<file path="src/rtl/regfile_rat_pkg.sv">
// Register alias table types and constants, sized to match the reorder buffer.
package regfile_rat_pkg;
  localparam int ROB_ENTRIES = 8;
  localparam int ROB_TAG_W   = $clog2(ROB_ENTRIES);
  localparam int NUM_REGS    = 32;

  typedef struct packed {
    logic                 busy;
    logic [ROB_TAG_W-1:0] tag;
  } rat_entry_t;

  // A retiring entry owns rd only if it is still the newest recorded producer.
  function automatic logic tag_match(input rat_entry_t e, input logic [ROB_TAG_W-1:0] t);
    return e.busy && (e.tag == t);
  endfunction
endpackage

</file>
<file path="src/rtl/rv32i_types.sv">
// Shared RV32I scalar types used across the core.
package rv32i_types;
  typedef logic [4:0]  rv32i_reg;
  typedef logic [31:0] rv32i_word;
endpackage

</file>
<file path="src/rtl/regfile_read_port.sv">
// One decoder source port: x0 masking, RAT lookup and (with COMMIT_BYPASS_EN) commit forwarding.
// Purely combinational.
module regfile_read_port
  import rv32i_types::*;
  import regfile_rat_pkg::*;
(
  input  rv32i_reg             rs_i,
  input  rat_entry_t           rat_i,
  input  rv32i_word            reg_val_i,
`ifdef COMMIT_BYPASS_EN
  input  logic                 commit_valid_i,
  input  rv32i_reg             commit_rd_i,
  input  logic [ROB_TAG_W-1:0] commit_tag_i,
  input  rv32i_word            commit_val_i,
`endif
  output rv32i_word            val_o,
  output logic                 busy_o,
  output logic [ROB_TAG_W-1:0] tag_o
);

  always_comb begin
    val_o  = reg_val_i;
    busy_o = rat_i.busy;
    tag_o  = rat_i.tag;
`ifdef COMMIT_BYPASS_EN
    // A stale commit still forwards its value; only the owning producer clears busy.
    if (commit_valid_i && (rs_i == commit_rd_i)) begin
      val_o = commit_val_i;
      if (tag_match(rat_i, commit_tag_i)) begin
        busy_o = 1'b0;
      end
    end
`endif
    if (rs_i == '0) begin
      val_o  = '0;
      busy_o = 1'b0;
      tag_o  = '0;
    end
  end

endmodule

</file>
<file path="src/rtl/regfile_rat.sv">
// Architectural register file + register alias table; commit side of the ROB.
// Optional macro COMMIT_BYPASS_EN forwards a same-cycle commit into both read ports.
module regfile_rat
  import rv32i_types::*;
  import regfile_rat_pkg::*;
#(
  parameter int ROB_ENTRIES = regfile_rat_pkg::ROB_ENTRIES,
  parameter int NUM_REGS    = regfile_rat_pkg::NUM_REGS,
  localparam int TAG_W      = $clog2(ROB_ENTRIES)
) (
  input  logic             clk,
  input  logic             rst,
  input  logic             flush,
  input  logic             alloc_valid_i,
  input  logic [4:0]       alloc_rd_i,
  input  logic [TAG_W-1:0] alloc_tag_i,
  input  logic             commit_valid_i,
  input  logic [4:0]       commit_rd_i,
  input  logic [TAG_W-1:0] commit_tag_i,
  input  logic [31:0]      commit_val_i,
  input  logic [4:0]       rs1_i,
  input  logic [4:0]       rs2_i,
  output logic [31:0]      rs1_val_o,
  output logic [31:0]      rs2_val_o,
  output logic             rs1_busy_o,
  output logic             rs2_busy_o,
  output logic [TAG_W-1:0] rs1_tag_o,
  output logic [TAG_W-1:0] rs2_tag_o
);

  rv32i_word  regs_q [NUM_REGS];
  rv32i_word  regs_d [NUM_REGS];
  rat_entry_t rat_q  [NUM_REGS];
  rat_entry_t rat_d  [NUM_REGS];

  always_comb begin
    regs_d = regs_q;
    rat_d  = rat_q;
    if (commit_valid_i && (commit_rd_i != '0)) begin
      regs_d[commit_rd_i] = commit_val_i;
      if (tag_match(rat_q[commit_rd_i], commit_tag_i)) begin
        rat_d[commit_rd_i].busy = 1'b0;
      end
    end
    // Alloc is applied after commit so the newest producer wins on a shared rd.
    if (flush) begin
      for (int i = 0; i < NUM_REGS; i++) begin
        rat_d[i] = '0;
      end
    end else if (alloc_valid_i && (alloc_rd_i != '0)) begin
      rat_d[alloc_rd_i].busy = 1'b1;
      rat_d[alloc_rd_i].tag  = alloc_tag_i;
    end
  end

  always_ff @(posedge clk or posedge rst) begin
    if (rst) begin
      for (int i = 0; i < NUM_REGS; i++) begin
        regs_q[i] <= '0;
        rat_q[i]  <= '0;
      end
    end else begin
      regs_q <= regs_d;
      rat_q  <= rat_d;
    end
  end

`ifdef COMMIT_BYPASS_EN
  logic commit_fwd_vld;
  assign commit_fwd_vld = commit_valid_i & ~rst;
`endif

  regfile_read_port u_rd1 (
    .rs_i           (rs1_i),
    .rat_i          (rat_q[rs1_i]),
    .reg_val_i      (regs_q[rs1_i]),
`ifdef COMMIT_BYPASS_EN
    .commit_valid_i (commit_fwd_vld),
    .commit_rd_i    (commit_rd_i),
    .commit_tag_i   (commit_tag_i),
    .commit_val_i   (commit_val_i),
`endif
    .val_o          (rs1_val_o),
    .busy_o         (rs1_busy_o),
    .tag_o          (rs1_tag_o)
  );

  regfile_read_port u_rd2 (
    .rs_i           (rs2_i),
    .rat_i          (rat_q[rs2_i]),
    .reg_val_i      (regs_q[rs2_i]),
`ifdef COMMIT_BYPASS_EN
    .commit_valid_i (commit_fwd_vld),
    .commit_rd_i    (commit_rd_i),
    .commit_tag_i   (commit_tag_i),
    .commit_val_i   (commit_val_i),
`endif
    .val_o          (rs2_val_o),
    .busy_o         (rs2_busy_o),
    .tag_o          (rs2_tag_o)
  );

endmodule
</file>
<file path="config.mk">
export PLATFORM = ihp-sg13g2
export DESIGN_NAME = regfile_rat
export DESIGN_NICKNAME = d
export VERILOG_FILES = /design/src/rtl/regfile_rat_pkg.sv /design/src/rtl/rv32i_types.sv /design/src/rtl/regfile_read_port.sv /design/src/rtl/regfile_rat.sv
export SDC_FILE = /design/constraint.sdc
export NUM_CORES = 2
export LEC_CHECK = 0
export BUFFER_PORTS_ARGS = -buffer_cell sg13g2_buf_2
export CAP_MARGIN = 20
export CORE_MARGIN = 24
export CORE_UTILIZATION = 55
export DETAILED_ROUTE_END_ITERATION = 16
export PLACE_DENSITY = 0.77
export SKIP_LAST_GASP = 1
export SLEW_MARGIN = 20
export SYNTH_ARGS = -nofsm -noshare
export SYNTH_HDL_FRONTEND = slang
export SYNTH_SLANG_ARGS = --single-unit
</file>
<file path="constraint.sdc">
create_clock -name clk -period 24.6 [get_ports clk]
set_clock_uncertainty 0.05 [all_clocks]
set_input_delay 6.15 -clock clk [delete_from_list [all_inputs] [get_ports clk]]
set_output_delay 6.15 -clock clk [all_outputs]
set_load 0.02 [all_outputs]
</file>
<file path="ihp-sg13g2_excerpts/config.mk">
# From ihp-sg13g2/config.mk (excerpt)
# The design's config.mk overrides what is set with ?=.
export DONT_USE_CELLS += \
sg13g2_lgcp_1 \
sg13g2_sighold \
sg13g2_slgcp_1 \
sg13g2_dfrbp_2
export IO_PLACER_V ?= Metal2
export IO_PLACER_H ?= Metal3
export CORE_MARGIN ?= 17.5
export PLACE_DENSITY ?= 0.65
export MIN_ROUTING_LAYER    ?= Metal2
export MAX_ROUTING_LAYER    ?= Metal5
</file>
<file path="ihp-sg13g2_excerpts/tech.lef">
# From ihp-sg13g2/lef/sg13g2_tech.lef (excerpt)
LAYER Metal1
  TYPE ROUTING ;
  DIRECTION HORIZONTAL ;
  PITCH 0.42 ;
  WIDTH 0.16 ;
END Metal1
LAYER Metal2
  TYPE ROUTING ;
  DIRECTION VERTICAL ;
  PITCH 0.48 ;
  WIDTH 0.20 ;
END Metal2
LAYER Metal3
  TYPE ROUTING ;
  DIRECTION HORIZONTAL ;
  PITCH 0.42 ;
  WIDTH 0.20 ;
END Metal3
LAYER Metal4
  TYPE ROUTING ;
  DIRECTION VERTICAL ;
  PITCH 0.48 ;
  WIDTH 0.20 ;
END Metal4
LAYER Metal5
  TYPE ROUTING ;
  DIRECTION HORIZONTAL ;
  PITCH 0.42 ;
  WIDTH 0.20 ;
END Metal5
# From ihp-sg13g2/lef/sg13g2_stdcell.lef (excerpt)
SITE CoreSite
  CLASS CORE ;
  SIZE 0.48 BY 3.78 ;
END CoreSite
</file>
<file path="ihp-sg13g2_excerpts/setRC.tcl">
# From ihp-sg13g2/setRC.tcl (excerpt)
# Resistance in kohm and capacitance in pF, per um of wire. Final timing uses extracted values instead.
set_layer_rc -layer Metal2 -resistance 2.53519E-03 -capacitance 1.69121E-04
set_layer_rc -layer Metal3 -resistance 1.54329E-03 -capacitance 1.82832E-04
set_layer_rc -layer Metal4 -resistance 6.31424E-04 -capacitance 1.66454E-04
set_layer_rc -layer Metal5 -resistance 6.84051E-04 -capacitance 8.57431E-05
set_wire_rc -signal -resistance 2.07259E-03 -capacitance 1.73072E-04
set_wire_rc -clock -resistance 2.48603E-03 -capacitance 1.44812E-04
</file>
<file path="ihp-sg13g2_excerpts/cells.lib">
/* Parts of the Liberty data used for synthesis and timing (excerpt, values as in the source).
   Cells: for some kinds of gate, the type with the most instances after synthesis. Some cells of
   the worst setup path after layout are included. Delay tables are given for some arcs of that
   path, cut to the rows and columns near its slews and loads. Of an arc's conditions, only those
   that set its delay on the path are kept. The other tables are samples, cut to their first index
   points. Everything else is left out. */
/* ihp-sg13g2/lib/sg13g2_stdcell_typ_1p20V_25C.lib */
library (sg13g2_stdcell_typ_1p20V_25C) {
  delay_model : table_lookup;
  capacitive_load_unit (1,pf);
  leakage_power_unit : "1pW";
  time_unit : "1ns";
  voltage_unit : "1V";
  input_threshold_pct_fall : 50;
  input_threshold_pct_rise : 50;
  nom_temperature : 25;
  nom_voltage : 1.2;
  output_threshold_pct_fall : 50;
  output_threshold_pct_rise : 50;
  slew_lower_threshold_pct_fall : 20;
  slew_lower_threshold_pct_rise : 20;
  slew_upper_threshold_pct_fall : 80;
  slew_upper_threshold_pct_rise : 80;
  operating_conditions (sg13g2_stdcell_typ_1p20V_25C) {
    process : 1;
    temperature : 25;
    voltage : 1.2;
  }
  power_lut_template (POWER_7x7ds1) {
    variable_1 : input_transition_time;
    variable_2 : total_output_net_capacitance;
  }
  lu_table_template (TIMING_DELAY_7x7ds1) {
    variable_1 : input_net_transition;
    variable_2 : total_output_net_capacitance;
  }
  power_lut_template (passive_POWER_7x1ds1) {
    variable_1 : input_transition_time;
  }
  cell (sg13g2_a21oi_1) {
    area : 9.072;
    cell_leakage_power : 114.477;
    pin (Y) {
      direction : "output";
      function : "!((A1*A2)+B1)";
      max_capacitance : 0.3;
    }
    pin (A1) {
      direction : "input";
      capacitance : 0.00301392;
    }
    pin (A2) {
      direction : "input";
      capacitance : 0.00304949;
    }
    pin (B1) {
      direction : "input";
      capacitance : 0.00287829;
    }
  }
  cell (sg13g2_a22oi_1) {
    area : 10.8486;
    pin (Y) {
      direction : "output";
      function : "!((A1*A2)+(B1*B2))";
      max_capacitance : 0.3;
      timing () {
        related_pin : "B1";
        timing_sense : negative_unate;
        timing_type : combinational;
        when : "(A1 * !A2)";
        cell_rise (TIMING_DELAY_7x7ds1) {
          index_1 ("0.0186, 0.0966, 0.174");
          index_2 ("0.001, 0.0234, 0.039");
          values ( \
            "0.0570122, 0.189285, 0.279486", \
            "0.0875936, 0.225227, 0.315707", \
            "0.108453, 0.259634, 0.350844" \
          );
        }
      }
    }
    pin (A1) {
      direction : "input";
      capacitance : 0.00310361;
    }
    pin (A2) {
      direction : "input";
      capacitance : 0.00309569;
    }
    pin (B1) {
      direction : "input";
      capacitance : 0.00303787;
    }
    pin (B2) {
      direction : "input";
      capacitance : 0.00301539;
    }
  }
  cell (sg13g2_buf_1) {
    area : 7.2576;
    cell_leakage_power : 110.317;
    pin (X) {
      direction : "output";
      function : "A";
      max_capacitance : 0.3;
    }
    pin (A) {
      direction : "input";
      capacitance : 0.00226339;
    }
  }
  cell (sg13g2_buf_2) {
    area : 9.072;
    pin (X) {
      direction : "output";
      function : "A";
      max_capacitance : 0.6;
      timing () {
        related_pin : "A";
        timing_sense : positive_unate;
        timing_type : combinational;
        cell_rise (TIMING_DELAY_7x7ds1) {
          index_1 ("0.0186, 0.0966");
          index_2 ("0.001, 0.0468, 0.078");
          values ( \
            "0.0560683, 0.126202, 0.169967", \
            "0.0935084, 0.164723, 0.20844" \
          );
        }
        cell_fall (TIMING_DELAY_7x7ds1) {
          index_1 ("0.0186, 0.0966, 0.174");
          index_2 ("0.001, 0.0468");
          values ( \
            "0.0610477, 0.122568", \
            "0.0973287, 0.160149", \
            "0.121182, 0.185907" \
          );
        }
      }
    }
    pin (A) {
      direction : "input";
      capacitance : 0.00261926;
    }
  }
  cell (sg13g2_dfrbpq_1) {
    area : 48.9888;
    cell_leakage_power : 510.516;
    pin (Q) {
      direction : "output";
      function : "IQ";
      max_capacitance : 0.3;
    }
    pin (CLK) {
      direction : "input";
      capacitance : 0.00276968;
      internal_power () {
        rise_power (passive_POWER_7x1ds1) {
          index_1 ("0.0186, 0.0966, 0.174");
          values ( \
            "0.0110468, 0.0106605, 0.0106869" \
          );
        }
      }
    }
    pin (D) {
      direction : "input";
      capacitance : 0.00141962;
    }
    pin (RESET_B) {
      direction : "input";
      capacitance : 0.00508666;
    }
    ff (IQ,IQN) {
      clear : "RESET_B'";
      clocked_on : "CLK";
      next_state : "D";
    }
  }
  cell (sg13g2_inv_1) {
    area : 5.4432;
    pin (Y) {
      direction : "output";
      function : "!(A)";
      max_capacitance : 0.3;
      timing () {
        related_pin : "A";
        timing_sense : negative_unate;
        timing_type : combinational;
        cell_fall (TIMING_DELAY_7x7ds1) {
          index_1 ("0.0966, 0.174, 0.3294");
          index_2 ("0.001, 0.0234");
          values ( \
            "0.0396842, 0.11785", \
            "0.0504068, 0.151895", \
            "0.0639681, 0.20284" \
          );
        }
      }
    }
    pin (A) {
      direction : "input";
      capacitance : 0.00286745;
    }
  }
  cell (sg13g2_mux2_1) {
    area : 18.144;
    cell_leakage_power : 246.339;
    pin (X) {
      direction : "output";
      function : "(!S*A0)+(S*A1)";
      max_capacitance : 0.3;
      timing () {
        related_pin : "A0";
        timing_sense : positive_unate;
        timing_type : combinational;
        cell_fall (TIMING_DELAY_7x7ds1) {
          index_1 ("0.0186, 0.0966, 0.174");
          index_2 ("0.001, 0.0234, 0.039");
          values ( \
            "0.0971854, 0.171616, 0.209093", \
            "0.128783, 0.204304, 0.241968", \
            "0.152721, 0.23051, 0.268471" \
          );
        }
      }
      timing () {
        related_pin : "S";
        timing_sense : negative_unate;
        timing_type : combinational;
        when : "(A0 * !A1)";
        cell_fall (TIMING_DELAY_7x7ds1) {
          index_1 ("0.0966, 0.174, 0.3294, 0.6408");
          index_2 ("0.001, 0.0234, 0.039");
          values ( \
            "0.171992, 0.237997, 0.274246", \
            "0.193266, 0.259153, 0.295551", \
            "0.223782, 0.289763, 0.326061", \
            "0.268417, 0.334422, 0.370815" \
          );
        }
      }
      internal_power () {
        related_pin : "S";
        rise_power (POWER_7x7ds1) {
          index_1 ("0.0186, 0.0966, 0.174");
          index_2 ("0.001, 0.0234, 0.039");
          values ( \
            "0.00907677, 0.00945737, 0.00948487", \
            "0.00898543, 0.00934673, 0.00940513", \
            "0.00895423, 0.00924473, 0.00930633" \
          );
        }
      }
    }
    pin (A0) {
      direction : "input";
      capacitance : 0.00278055;
    }
    pin (A1) {
      direction : "input";
      capacitance : 0.00288461;
    }
    pin (S) {
      direction : "input";
      capacitance : 0.00505031;
    }
  }
}
</file>
Cells and area after synthesis, for the excerpt's cell types
Cells by type: mux2_1 (count 1170, area 21228.5 um2); dfrbpq_1 (count 1117, area 54720.5 um2); buf_1 (count 285, area 2068.4 um2); buf_2 (count 179, area 1623.9 um2); a21oi_1 (count 150, area 1360.8 um2); a22oi_1 (count 75, area 813.6 um2); inv_1 (count 70, area 381.0 um2); types not in the excerpt (26) (count 1242, area 30532.7 um2); all cells (count 4288, area 112729.5 um2).

Slew, load and delay along the final worst setup path
With extracted wires. A load is pins plus wire; the timer also models wire resistance, so a delay can differ from the table's value at that load.

Kind: input to output. Input arrival: 6.1500 ns.

Arc by arc: buf_2 (pins A to X, edge in and out rise to rise, input wire delay 0.0000 ns, input transition 0.0001 ns, load 0.0692 pF, arc delay 0.1465 ns); buf_1 (pins A to X, edge in and out rise to rise, input wire delay 0.0033 ns, input transition 0.1472 ns, load 0.0750 pF, arc delay 0.3053 ns); buf_1 (pins A to X, edge in and out rise to rise, input wire delay 0.0008 ns, input transition 0.3087 ns, load 0.0399 pF, arc delay 0.2441 ns); buf_1 (pins A to X, edge in and out rise to rise, input wire delay 0.0005 ns, input transition 0.1688 ns, load 0.0509 pF, arc delay 0.2453 ns); buf_1 (pins A to X, edge in and out rise to rise, input wire delay 0.0013 ns, input transition 0.2120 ns, load 0.0671 pF, arc delay 0.2999 ns); buf_1 (pins A to X, edge in and out rise to rise, input wire delay 0.0013 ns, input transition 0.2773 ns, load 0.0516 pF, arc delay 0.2700 ns); buf_1 (pins A to X, edge in and out rise to rise, input wire delay 0.0012 ns, input transition 0.2155 ns, load 0.0620 pF, arc delay 0.2855 ns); buf_1 (pins A to X, edge in and out rise to rise, input wire delay 0.0012 ns, input transition 0.2568 ns, load 0.0702 pF, arc delay 0.3172 ns); buf_1 (pins A to X, edge in and out rise to rise, input wire delay 0.0017 ns, input transition 0.2896 ns, load 0.0539 pF, arc delay 0.2786 ns); mux2_1 (pins S to X, edge in and out rise to fall, input wire delay 0.0008 ns, input transition 0.2246 ns, load 0.0033 pF, arc delay 0.2098 ns); a22oi_1 (pins B1 to Y, edge in and out fall to rise, input wire delay 0.0000 ns, input transition 0.0363 ns, load 0.0053 pF, arc delay 0.0893 ns); inv_1 (pins A to Y, edge in and out rise to fall, input wire delay 0.0001 ns, input transition 0.1052 ns, load 0.0040 pF, arc delay 0.0516 ns); mux4_1 (pins A0 to X, edge in and out fall to fall, input wire delay 0.0000 ns, input transition 0.0340 ns, load 0.0043 pF, arc delay 0.1779 ns); mux2_1 (pins A0 to X, edge in and out fall to fall, input wire delay 0.0000 ns, input transition 0.0474 ns, load 0.0114 pF, arc delay 0.1435 ns); buf_2 (pins A to X, edge in and out fall to fall, input wire delay 0.0002 ns, input transition 0.0582 ns, load 0.0230 pF, arc delay 0.1091 ns).

Data arrival time: 9.3367 ns. Data required time: 18.4000 ns. Setup slack: 9.0633 ns.

==> out/summary.txt <==
CTS Root Cell = buf_16
Tcrit/Tclk final = 63.2%
Die ar. = 251000 um2
PostCTS Resize Cnt = 0
Iter 0 DRT Violations = 2583
Simple-Gate Fraction of Synth Area = 2.59%
Grt ovf = 0
DP HPWL = 182000 um
Crit start category = input pin
Wire per inst = 51.6 um
Compound-Gate Fraction of Synth Area = 3.39%
Placed Instance Area = 115000 um2
Synth Net Count = 4351
Routed Antenna Nets = 0
Critical path fanouts, max = 8
Ranking of synthesized cells by area = dfrbpq_1, mux4_1, mux2_1
Die Y-Extent = 501 um
Status = finished, violations left
Total core area = 204000 um2
Final wirelength = 251000 um
Slew margin rel. = 55.3%
Crit end category = output port
Post-synth top area share = 48.5%
CTS Buf Count = 189
Via count = 40600
Diodes inserted = 0
Buffers added on ports = 134
Final Hold Fails = 0
Initial antenna violation count = 1
Hold Path Class = reg2reg
Largest net degree at the start of global routing = 17
Metal2 Wirelength = 127000 um
Metal3 routed WL = 114000 um
Post-synthesis cell count = 4288
Remaining DRCs = 0
Actual slew at the worst max-slew pin = 1120 ps
Cell taking the most area after synthesis = dfrbpq_1
CTS H-tree depth = 5
Xor/xnor share of the synthesized area = 0.0386%
CTS Buffer Depth = 4
PD cells = 44.4 nW/um2
Sequential fraction of the synthesis area = 48.5%
Fillers = 9043
Crit path arrival time = 9340 ps
Detailed Routing Iterations Pass 1 = 5
Final min period = 15540 ps
Failing checks = max-fanout violations
F_max = 64.4 MHz
Layout area overhead = 9.75%
Clock Pin Slew Worst Setup and Hold Paths = 20 ps
Routability Congestion = 0.499
Metal4 WL post-DR = 10500 um
Setup Fix Bufs, Post-CTS = 0
Final setup viols = 0
Yosys Warn Count = 1
Sink Count = 1117
Vias in the first global route = 42100
Max Slew Vio Count = 0
Mean Syn Cell Area = 26.3 um2
Worst setup margin = 9060 ps
IO Pins = 135
Design Area, Final = 124000 um2
Die Span X = 501 um
Critical path type = in2out
Fin Setup TNS = 0 ps
Post-synth cell types = 33
Synth Register Bits = 1117
Max Cap Viol = 0
Mux cell area share after synthesis = 40.6%
Top cells by count, synth = mux2_1, dfrbpq_1, mux4_1
Mapped Area = 113000 um2
Worst skew pair latency = 410 ps
Hold_buf cts = 0
WP data required = 18400 ps
LEAKAGE = 6000 nW
Dpl ws = 9070 ps
Share of cells above drive strength 1 = 7.63%
RSZ-0062 raised after global routing = no
Total GRT Usage = 12.6%
Tap cells = 0
Main combinational cell family by area after synthesis = multiplexers
Count leader, synth = mux2_1
VDD IR max = 0.853 mV
Fin nets = 4925
Max-fanout violation count = 1
Num rows = 119
Initial Util = 55.4%
Vias per inst = 8.33
TritonCTS clock tree = done
Top_reg_cell synth = dfrbpq_1
First-pass GRT wire length = 362000 um
[sequential cells by signal, indices dropped and copies added, names as in the netlist]
name	cells
rat_q	125
regs_q	992
[path summary, 6_finish.rpt]
path                            start             to  slack (ps)  depth (start not counted)
setup / recovery             rs2_i[1]  rs2_val_o[21]        9060                         15
hold / removal             rat_q[127]     rat_q[127]         270                          1
setup reg to reg             rat_q[9]      rat_q[59]       22420                         10
hold reg to reg            rat_q[127]     rat_q[127]         270                          1
max in group asynchronous         rst    regs_q[498]       16340                         11
min in group asynchronous         rst    regs_q[864]        6140                          3
[kinds of logic after synthesis]
logic type,after synthesis
multiplexers,1813
flip-flops,1117
buffers and inverters,613
AO/OA/AOI/OAI,386
AND/OR/NAND/NOR,356
XOR/XNOR,3
[critical path: stages]
cell	delay, ps
buf_2	150
buf_1	310
buf_1	240
buf_1	250
buf_1	300
buf_1	270
buf_1	290
buf_1	320
buf_1	280
mux2_1	210
a22oi_1	90
inv_1	50
mux4_1	180
mux2_1	140
buf_2	110
[routing by layer]
layer   vias to the layer above  part of all wire (%)  GRT usage (%)
Metal4                       14                   4.2          0.500
Metal5                        -                 0.080         0.0148
Metal1                    19000                     -              -
Metal2                    20300                    50           30.1
Metal3                     1283                    45           20.5
[where the power goes]
group          internal (W)  total, W  switching [W]
registers           0.00287   0.00304       0.000169
clock network       0.00119   0.00177       0.000578
logic              0.000423  0.000677       0.000253
total               0.00448   0.00549        0.00100
[cells in the final DEF (no fill, tap or decap), drive strengths merged, types with 2 or more instances in the layout]
cell       n
a21oi    180
a221oi     4
a22oi     75
and2       4
buf     1127
dfrbpq  1117
inv       71
mux2    1170
mux4     643
nand2    126
nand2b    32
nand3     20
nand3b     7
nand4      6
nor2      85
nor2b     60
nor3      10
nor4       2
o21ai    127
xor2       3
[final cells by class]
class                      count  area, um2  share of cell area (%)
clock buffer                 202       9140                    7.39
inverter                      71        390                   0.315
multi-input combinational   2558      52500                    42.4
sequential                  1117      54700                    44.2
timing repair buffer         925       6960                    5.62
[metrics by stage]
| step | util [%] | instances | power [W] | hold slack [ps] |
|---|---|---|---|---|
| 2_1_floorplan | - | 4288 | 0.00362 | 227 |
| 3_5_place_dp | 56.3 | 4671 | 0.00372 | 264 |
| 3_3_place_gp | 56.3 | 4671 | 0.00370 | 260 |
| 4_1_cts | 60.8 | 4873 | 0.00547 | 272 |
| 6_report | 60.8 | 4873 | 0.00549 | 269 |
| 5_1_grt | 60.8 | 4873 | 0.00562 | 285 |
(Power assumes the default switching activity.)
